## config.mk

```make
export PLATFORM = ihp-sg13g2
export DESIGN_NAME = rs232_rx_fifo
export DESIGN_NICKNAME = d
export VERILOG_FILES = /design/src/rtl/rs232_rx_fifo.sv
export SDC_FILE = /design/constraint.sdc
export NUM_CORES = 1
export LEC_CHECK = 0
export ABC_AREA = 0
export BUFFER_PORTS_ARGS = -buffer_cell sg13g2_buf_2
export CAP_MARGIN = 10
export CORE_MARGIN = 25
export CORE_UTILIZATION = 55
export CTS_BUF_LIST = sg13g2_buf_4
export DETAILED_ROUTE_END_ITERATION = 12
export PLACE_DENSITY = 0.74
export RECOVER_POWER = 100
export SETUP_SLACK_MARGIN = 0.4
export SYNTH_ARGS = -nofsm -noshare
export SYNTH_HDL_FRONTEND = slang
export SYNTH_SLANG_ARGS = --single-unit
```

## constraint.sdc

```tcl
create_clock -name clk -period 2.2 [get_ports clk]
set_input_delay 0.33 -clock clk [delete_from_list [all_inputs] [get_ports clk]]
set_output_delay 0.33 -clock clk [all_outputs]
set_load 0.1 [all_outputs]
```

## src/rtl/rs232_rx_fifo.sv

```systemverilog
// RS-232 receive path: 16x-oversampled 8N1 deserialiser feeding a
// first-word-fall-through byte FIFO for the PicoBlaze input port.
module rs232_rx_fifo #(
  parameter int CLK_FREQ   = 100_000_000,
  parameter int BAUD       = 115200,
  parameter int FIFO_DEPTH = 16
) (
  input  logic       clk,
  input  logic       reset,
  input  logic       rs232_rx,
  output logic [7:0] rx_data_out,
  input  logic       read_rx_data_ack,
  output logic       rx_data_present,
  output logic       rx_buffer_full,
  output logic       rx_buffer_half_full,
  output logic       framing_error,
  output logic       overrun_error
);

  localparam int DIV   = (CLK_FREQ + BAUD * 8) / (BAUD * 16);
  localparam int DIV_W = (DIV > 1) ? $clog2(DIV) : 1;
  localparam int AW    = $clog2(FIFO_DEPTH);
  localparam int CW    = AW + 1;

  typedef enum logic [2:0] {
    S_WAIT_IDLE,
    S_IDLE,
    S_START,
    S_DATA,
    S_STOP
  } state_t;

  logic             rx_meta;
  logic             rx_s;
  logic [DIV_W-1:0] div_cnt;
  logic             en_16x;
  state_t           state;
  state_t           state_n;
  logic [3:0]       tick_cnt;
  logic [3:0]       tick_n;
  logic [2:0]       bit_cnt;
  logic [2:0]       bit_n;
  logic [7:0]       shift;
  logic [7:0]       shift_n;
  logic             stop_ok;
  logic             stop_bad;
  logic [7:0]       mem [FIFO_DEPTH];
  logic [AW-1:0]    wr_ptr;
  logic [AW-1:0]    rd_ptr;
  logic [CW-1:0]    count;
  logic             push;
  logic             pop;

  // Two-stage synchroniser; it only delays the line, so it needs no reset.
  // NOTE: sequential state uses non-blocking assignments so every flop samples pre-edge values.
  always_ff @(posedge clk) begin
    rx_meta <= rs232_rx;
    rx_s    <= rx_meta;
  end

  assign en_16x = (div_cnt == DIV_W'(DIV - 1));

  always_ff @(posedge clk) begin
    if (reset)       div_cnt <= '0;
    else if (en_16x) div_cnt <= '0;
    else             div_cnt <= div_cnt + 1'b1;
  end

  always_ff @(posedge clk) begin
    if (reset) begin
      state    <= S_WAIT_IDLE;
      tick_cnt <= '0;
      bit_cnt  <= '0;
      shift    <= '0;
    end else begin
      state    <= state_n;
      tick_cnt <= tick_n;
      bit_cnt  <= bit_n;
      shift    <= shift_n;
    end
  end

  // NOTE: every output of this block is defaulted first so no path can infer a latch.
  always_comb begin
    state_n  = state;
    tick_n   = tick_cnt;
    bit_n    = bit_cnt;
    shift_n  = shift;
    stop_ok  = 1'b0;
    stop_bad = 1'b0;
    if (en_16x) begin
      unique case (state)
        S_WAIT_IDLE: if (rx_s) state_n = S_IDLE;
        S_IDLE: begin
          if (!rx_s) begin
            state_n = S_START;
            tick_n  = '0;
          end
        end
        S_START: begin
          tick_n = tick_cnt + 4'd1;
          if (tick_cnt == 4'd7) begin
            if (rx_s) begin
              state_n = S_IDLE;
            end else begin
              state_n = S_DATA;
              tick_n  = '0;
              bit_n   = '0;
            end
          end
        end
        S_DATA: begin
          tick_n = tick_cnt + 4'd1;
          if (tick_cnt == 4'd15) begin
            shift_n = {rx_s, shift[7:1]};
            bit_n   = bit_cnt + 3'd1;
            if (bit_cnt == 3'd7) state_n = S_STOP;
          end
        end
        S_STOP: begin
          tick_n = tick_cnt + 4'd1;
          if (tick_cnt == 4'd15) begin
            stop_ok  = rx_s;
            stop_bad = !rx_s;
            state_n  = rx_s ? S_IDLE : S_WAIT_IDLE;
          end
        end
        default: state_n = S_WAIT_IDLE;
      endcase
    end
  end

  // A pop in the same cycle frees a slot, so a full FIFO still accepts the byte.
  assign pop  = read_rx_data_ack && (count != '0);
  assign push = stop_ok && (!rx_buffer_full || pop);

  // NOTE: the storage array is not reset; count alone defines which entries are valid.
  always_ff @(posedge clk) begin
    if (push) mem[wr_ptr] <= shift;
  end

  always_ff @(posedge clk) begin
    if (reset) begin
      wr_ptr <= '0;
      rd_ptr <= '0;
      count  <= '0;
    end else begin
      if (push) wr_ptr <= wr_ptr + 1'b1;
      if (pop)  rd_ptr <= rd_ptr + 1'b1;
      unique case ({push, pop})
        2'b10:   count <= count + 1'b1;
        2'b01:   count <= count - 1'b1;
        default: count <= count;
      endcase
    end
  end

  always_ff @(posedge clk) begin
    if (reset) begin
      framing_error <= 1'b0;
      overrun_error <= 1'b0;
    end else begin
      framing_error <= stop_bad;
      overrun_error <= stop_ok && !push;
    end
  end

  assign rx_data_out         = mem[rd_ptr];
  assign rx_data_present     = (count != '0);
  assign rx_buffer_full      = (count == CW'(FIFO_DEPTH));
  assign rx_buffer_half_full = (count >= CW'(FIFO_DEPTH / 2));

endmodule
```

==> results of run 1 <==
[worst max-delay path by stage]
stage | startpoint | end | slack [ns] | cells after the start
after floorplan | flop | rx_data_out[0] | 0.47 | 4
after global placement | div_cnt[0] | mem[7][5] | 0.38 | 7
after detailed placement | count[0] | mem[11][6] | 0.32 | 6
after CTS | flop | rx_data_out[6] | 0.37 | 6
after global routing | flop | rx_data_out[7] | 0.21 | 5
final | flop | rx_data_out[7] | 0.31 | 5
[state kept, by name, summed over array words and instances, names as in the netlist, 4 cells and up, named ones only]
signal,flops
mem,128
count,5
div_cnt,6
rd_ptr,4
tick_cnt,4
shift,8
wr_ptr,4
[where the power goes]
| part | switching (µW) | internal, µW |
|---|---|---|
| combinational | 251 | 280 |
| clock | 774 | 832 |
| sequential | 55.6 | 4310 |
| total | 1080 | 5420 |
[synth_stat cells (2+ instances only)]
| cell type | count | area [µm²] |
|---|---|---|
| sg13g2_dfrbpq_1 | 173 | 8480 |
| sg13g2_mux2_1 | 125 | 2270 |
| sg13g2_buf_1 | 42 | 305 |
| sg13g2_mux4_1 | 40 | 1520 |
| sg13g2_nor2_1 | 35 | 254 |
| sg13g2_nand2_1 | 34 | 247 |
| sg13g2_a21oi_1 | 22 | 200 |
| sg13g2_buf_2 | 21 | 191 |
| sg13g2_o21ai_1 | 16 | 145 |
| sg13g2_nand3_1 | 13 | 118 |
| sg13g2_nor2b_1 | 13 | 118 |
| sg13g2_nor3_1 | 12 | 109 |
| sg13g2_xor2_1 | 9 | 131 |
| sg13g2_inv_1 | 8 | 43.5 |
| sg13g2_mux2_2 | 8 | 160 |
| sg13g2_nand4_1 | 8 | 87.1 |
| sg13g2_nand2b_1 | 6 | 54.4 |
| sg13g2_xnor2_1 | 6 | 87.1 |
| sg13g2_and2_1 | 5 | 45.4 |
| sg13g2_or2_1 | 5 | 45.4 |
| sg13g2_and3_1 | 4 | 50.8 |
| sg13g2_buf_8 | 4 | 94.3 |
| sg13g2_nor4_1 | 4 | 43.5 |
| sg13g2_and4_1 | 3 | 43.5 |
| sg13g2_buf_4 | 3 | 43.5 |
| sg13g2_a22oi_1 | 2 | 21.7 |
| sg13g2_nand3b_1 | 2 | 25.4 |
| sg13g2_or3_1 | 2 | 25.4 |
| sg13g2_or4_1 | 2 | 29.0 |
[cells in the final DEF, fill, tap and decap left out, drive strengths merged]
cell type	Yosys	final
or3	3	3
nor2	35	35
or4	2	2
mux4	40	40
and2	5	5
nand2b	6	6
dlygate4sd3	0	1
a21o	1	1
dfrbpq	173	173
xnor2	6	6
mux2	133	133
inv	8	21
and3	4	4
o21ai	16	16
nor4	5	5
nand2	34	34
nor3	13	13
a221oi	1	1
nand3b	2	2
nor2b	13	13
tiehi	1	173
xor2	9	9
buf	70	137
or2	5	5
nand4	8	8
and4	3	3
a22oi	2	2
a21oi	22	22
nand3	13	13
[through the flow]
step                      cells  power (µW)  util [%]
after floorplan             805        4840         -
after global placement      808        4900      60.7
after detailed placement    808        4920      60.7
after CTS                   879        6510      64.6
after global routing        886        6700      65.1
final                       886        6500      65.1
[cell type report]
| cell class | instances | area, µm² |
|---|---|---|
| Inverter | 8 | 43.5 |
| Sequential cell | 173 | 8480 |
| Clock inverter | 13 | 70.8 |
| Tie cell | 173 | 1260 |
| Timing Repair Buffer | 89 | 936 |
| Multi-Input combinational cell | 381 | 5910 |
| Clock buffer | 49 | 711 |
| Fill cell | 1235 | 9350 |
[critical path, stage by stage (launching register included)]
cell	delay, ns
sg13g2_dfrbpq_1	0.27
sg13g2_buf_1	0.18
sg13g2_buf_16	0.12
sg13g2_mux4_1	0.23
sg13g2_mux4_1	0.23
sg13g2_buf_8	0.13
[repair_timing]
action | 4_1_cts | 5_1_grt
hold buffers | 1 | 0
pin swaps | 0 | 5
setup buffers | 8 | 7
resized for setup | 28 | 19
endpoints found under the hold margin | 1 | 0
endpoints found under the setup margin | 25 | 141
[cells by family (layout without fill, tap and decap cells)]
| logic type | Yosys count | count (layout) | synth area share [%] |
|---|---|---|---|
| AO/OA/AOI/OAI | 42 | 42 | 2.61 |
| XOR/XNOR | 15 | 15 | 1.44 |
| buffers and inverters | 78 | 159 | 4.49 |
| flip-flops | 173 | 173 | 56.2 |
| multiplexers | 173 | 173 | 26.2 |
| other | 1 | 173 | 0.0482 |
| AND/OR/NAND/NOR | 151 | 151 | 8.95 |
[layer usage]
| layer | track usage, % | vias up | wire [µm] |
|---|---|---|---|
| Metal1 | - | 2743 | - |
| Metal2 | 17.4 | 2417 | 13100 |
| Metal3 | 11.6 | 83 | 10900 |
| Metal4 | 0 | 0 | 384 |
| Metal5 | 0 | - | 0 |
==> impl_results.rst, run 1 <==
.. list-table::
   :header-rows: 1

   * - Metric
     - Value
   * - Setup tns final
     - 0 ns
   * - Number of antenna diodes
     - 0
   * - Power per unit of standard cell area
     - 373 mW/mm²
   * - Via count of the first global-routing pass
     - 5,631
   * - Worst setup margin
     - 0.305 ns
   * - Depth of the most critical reg-to-reg path
     - 8
   * - Share of synthesized area occupied by flip-flops and latches
     - 56.2%
   * - First-pass iteration count of the detailed router
     - 5
   * - Post-synthesis cell count
     - 633
   * - Maximum vdd ir drop
     - 5.23 mV
   * - Final RePlAce weighted congestion
     - 0.465
   * - Post-detailed-route DRC marker count
     - 0
   * - Final WL
     - 24.4 mm
   * - Detail-routed net length per standard cell
     - 27.5 µm
   * - Final nets
     - 879
   * - Worst endpoint data arrival time
     - 1.56 ns
   * - Syn Std Cell Area
     - 0.0151 mm²
   * - Total number of H-tree levels
     - 5
   * - RSZ-0062 raised after global routing
     - true
   * - Placed inst area
     - 0.0163 mm²
   * - Violations in the final reports
     - fanout limit
   * - CP Data Required Time
     - 1.87 ns
   * - Source-to-sink clock delay at the later pin of the worst-skew pair
     - 0.40 ns
   * - Hold Violations, Final
     - 0
   * - Synth Register Bits
     - 173
   * - Main synth FF type
     - sg13g2_dfrbpq_1
   * - Cell leakage power
     - 0.684 µW
   * - Die area
     - 0.0465 mm²
   * - Initial cell density of the core
     - 56.3%
   * - Row cnt
     - 43
   * - Worst slew pin tran
     - 0.569 ns
   * - Die X
     - 216 µm
   * - Setup CP Type
     - flop to output pin
   * - Vert. Die Dim
     - 216 µm
   * - WHS Endpoint
     - tick_cnt[0]
   * - Final count of pins violating max slew
     - 0
   * - Worst clock skew
     - 0.0135 ns
   * - Final clock period utilization by the worst path
     - 86.1%
   * - Worst Setup Start Kind
     - flop
   * - Number of I/O port buffers
     - 16
   * - CP max FO
     - 6
   * - Mean area per synthesized cell
     - 23.8 µm²
   * - Worst setup EP type
     - output pin
   * - Worst min path class
     - input port to flop
   * - Number of DRC markers in iteration 0
     - 210
   * - Fmax
     - 528 MHz
   * - Slack of the worst reg-to-reg path
     - 0.39 ns
   * - Reg2reg end
     - count[3]
   * - Maximum number of pins on one net before global-route repair
     - 17
   * - Vias
     - 5,243
   * - Number of placed I/O pins
     - 17
   * - Sink count of the clock tree
     - 173
   * - Clock tree from TritonCTS
     - done
   * - Number of cells on the worst hold path
     - 2
   * - Distinct cell type count after synthesis
     - 35
   * - Final Critical Period
     - 1.89 ns
   * - Fin Hold WS
     - 0.0752 ns
   * - Reg2Reg Launch Point
     - div_cnt[0]
   * - Global-route total usage across every layer
     - 7.11%
   * - Endpoints failing setup
     - 0
   * - Fraction of final layout cells sized beyond drive strength 1
     - 9.71%
   * - Area of the core region
     - 0.0268 mm²
   * - HPWL reported at the end of detailed placement
     - 17.5 mm
   * - Num CTS Buffers
     - 49
   * - Worst Min Path Start
     - reset
   * - Max-capacitance violation count
     - 0
   * - Deepest clock path buffer count
     - 3
   * - Clock root buffer
     - sg13g2_buf_4
   * - Clock transition at path regs
     - 0.04 ns
   * - Run status
     - finished, violations left
   * - Synthesis-to-layout area growth
     - 15.5%
   * - Finished layout cell area
     - 0.0174 mm²
   * - Worst relative slew slack
     - 77.3%
   * - N_taps
     - 0
   * - Via density per instance
     - 5.92
   * - Number of routed nets with antenna violations
     - 0
   * - Wire length of the first global-routing pass
     - 37.8 mm
   * - Initial antenna violation count
     - 0
   * - Synth warnings
     - 1
   * - Overall overflow remaining after global route
     - 0
   * - Pins over their fanout limit
     - 1
   * - Post-placement worst setup slack
     - 0.317 ns
Note: power is estimated with default switching activity, not from simulation.
==> run 2, diff against run 1 <==
- clock period: 2.2 -> 2.45 ns (I/O delays scaled with it)
==> run 2 against run 1 <==
The flow still finishes with violations (fanout limit). Total power fell by 11%. Register-to-register slack about the same. Flip-flop and latch count unchanged. Clock skew is 0.0019 ns lower. Clock-buffer cell count is the same. First-iteration DRC count rose by 9.0%. Largest cell class unchanged. Largest power group unchanged.
==> impl_results.rst, run 2 (synthesis results as in run 1) <==
.. list-table::
   :header-rows: 1

   * - Metric
     - Value
   * - Run status
     - finished, violations left
   * - Violations in the final reports
     - fanout limit
   * - Final WL
     - 24.1 mm
   * - Final nets
     - 858
   * - Initial antenna violation count
     - 0
   * - Detail-routed net length per standard cell
     - 27.9 µm
   * - RSZ-0062 raised after global routing
     - true
   * - Critical path buffers and inverters
     - 3
   * - Count of placed standard cells in the final layout, fillers left out
     - 865
   * - Most used cells in the layout excluding fill and tap cells
     - sg13g2_tiehi, sg13g2_dfrbpq_1, sg13g2_mux2_1
   * - Total number of H-tree levels
     - 5
   * - Source-to-sink clock delay at the later pin of the worst-skew pair
     - 0.40 ns
   * - Number of I/O port buffers
     - 16
   * - Leading cell type in the layout, fill and taps excluded
     - sg13g2_tiehi
   * - Fin Hold WS
     - 0.0615 ns
   * - CP max FO
     - 8
   * - Area used by sequential logic in the layout
     - 0.00848 mm²
   * - Row cnt
     - 43
   * - Synthesis-to-layout area growth
     - 13.1%
   * - First-pass iteration count of the detailed router
     - 6
   * - Metal4 capacity usage during global routing
     - 0.162%
   * - Deepest clock path buffer count
     - 3
   * - Wire length of the first global-routing pass
     - 37.7 mm
   * - Maximum number of pins on one net before global-route repair
     - 17
   * - Cell breakdown of the critical path
     - buf_1 > buf_2 > mux4_1 > mux4_1 > buf_2
   * - Final clock period utilization by the worst path
     - 86.5%
   * - Die area
     - 0.0465 mm²
   * - Fraction of final layout cells sized beyond drive strength 1
     - 8.67%
   * - Worst clock skew
     - 0.0117 ns
   * - Sink count of the clock tree
     - 173
   * - Via density per instance
     - 6.00
   * - Number of placed I/O pins
     - 17
   * - Clock root buffer
     - sg13g2_buf_4
   * - Cell leakage power
     - 0.696 µW
   * - Die X
     - 216 µm
   * - Final RePlAce weighted congestion
     - 0.484
   * - Register name with the most flops
     - mem
   * - Worst Setup Start Kind
     - flop
   * - Cell class contributing the biggest share of worst-path delay
     - buffers and inverters
   * - GR Metal2 Demand/Resource
     - 17.7%
   * - Vias
     - 5,192
   * - Endpoints failing setup
     - 0
   * - Final Critical Period
     - 2.12 ns
   * - HPWL reported at the end of detailed placement
     - 17.5 mm
   * - Biggest registers after layout
     - mem: 128 flops, shift: 8 flops, div_cnt: 6 flops
   * - Clock transition at path regs
     - 0.04 ns
   * - Post-detailed-route DRC marker count
     - 0
   * - Setup CP Type
     - flop to output pin
   * - Worst relative slew slack
     - 73.6%
   * - Worst setup EP type
     - output pin
   * - Multi-input combinational cell area
     - 0.00590 mm²
   * - Worst slew pin tran
     - 0.663 ns
   * - Critical Path Slowest Stage Cell
     - sg13g2_buf_1
   * - Number of antenna diodes
     - 0
   * - Utilization after layout
     - 63.7%
   * - Vert. Die Dim
     - 216 µm
   * - Clock tree from TritonCTS
     - done
   * - Power per unit of standard cell area
     - 340 mW/mm²
   * - Hold Violations, Final
     - 0
   * - Setup tns final
     - 0 ns
   * - Fmax
     - 472 MHz
   * - Num CTS Buffers
     - 49
   * - Maximum cell stage delay along the critical path
     - 0.31 ns
   * - Worst setup margin
     - 0.331 ns
   * - Worst min path class
     - input port to flop
   * - Global-route total usage across every layer
     - 7.15%
   * - Max FFs per register
     - 128
   * - Most used routing layer
     - Metal2
   * - Cell Count Post-Placement
     - 801
   * - Post-placement worst setup slack
     - 0.418 ns
   * - Overall overflow remaining after global route
     - 0
   * - Worst endpoint data arrival time
     - 1.75 ns
   * - Initial cell density of the core
     - 56.3%
   * - Via count of the first global-routing pass
     - 5,547
   * - Max-capacitance violation count
     - 0
   * - Area of the core region
     - 0.0268 mm²
   * - Final count of pins violating max slew
     - 0
   * - Number of routed nets with antenna violations
     - 0
   * - Count of fill cells added during filler insertion
     - 1,248
   * - N_taps
     - 0
   * - Maximum vdd ir drop
     - 4.07 mV
   * - Pins over their fanout limit
     - 1
   * - Number of DRC markers in iteration 0
     - 229
   * - Metal3 capacity usage during global routing
     - 11.4%
   * - CP Data Required Time
     - 2.08 ns
==> run 2: changes by cell type in the layout (fill, tap and decap cells not counted), sizes merged <==
cell         delta
dlygate4sd3     -1
buf            -20
==> run 2: power breakdown <==
part	switching, µW	total, µW	internal, µW
sequential	52.3	3920	3870
clock	684	1430	747
combinational	214	448	234
==> run 2: path summary, 6_finish.rpt <==
kind	start	cells past startpoint	to	slack, ns
worst min register to register	rx_meta	0	rx_s	0.21
worst max-delay path	flop	5	rx_data_out[2]	0.33
worst min-delay path	rs232_rx	1	rx_meta	0.06
worst max register to register	div_cnt[0]	7	mem[6][7]	0.40
==> run 2: layer usage <==
metal | vias to the layer above | routed length, µm
Metal5 | - | 13
Metal4 | 5 | 680
Metal3 | 117 | 10700
Metal2 | 2359 | 12800
Metal1 | 2711 | -
==> run 2: through the flow <==
step,power (µW),instance area (µm²)
finish,5800,17000
global route,5970,17000
CTS,5820,17000
detailed placement,4420,16200
global placement,4410,16200
floorplan,4350,16300
==> run 2: layout make-up <==
cell class                 count  share of cell area [%]
multi-input combinational    381                    34.6
clock buffer                  49                    4.17
clock inverter                13                   0.415
inverter                       8                   0.255
sequential                   173                    49.7
timing repair buffer          68                    3.41
tie                          173                    7.37
==> run 2: repair_timing <==
item / in CTS / in global routing
setup buffers: 0 / 2
gates resized for setup: 7 / 11
setup endpoints to repair: 8 / 38
pin swaps: 0 / 1
hold buffers: 0 / 0
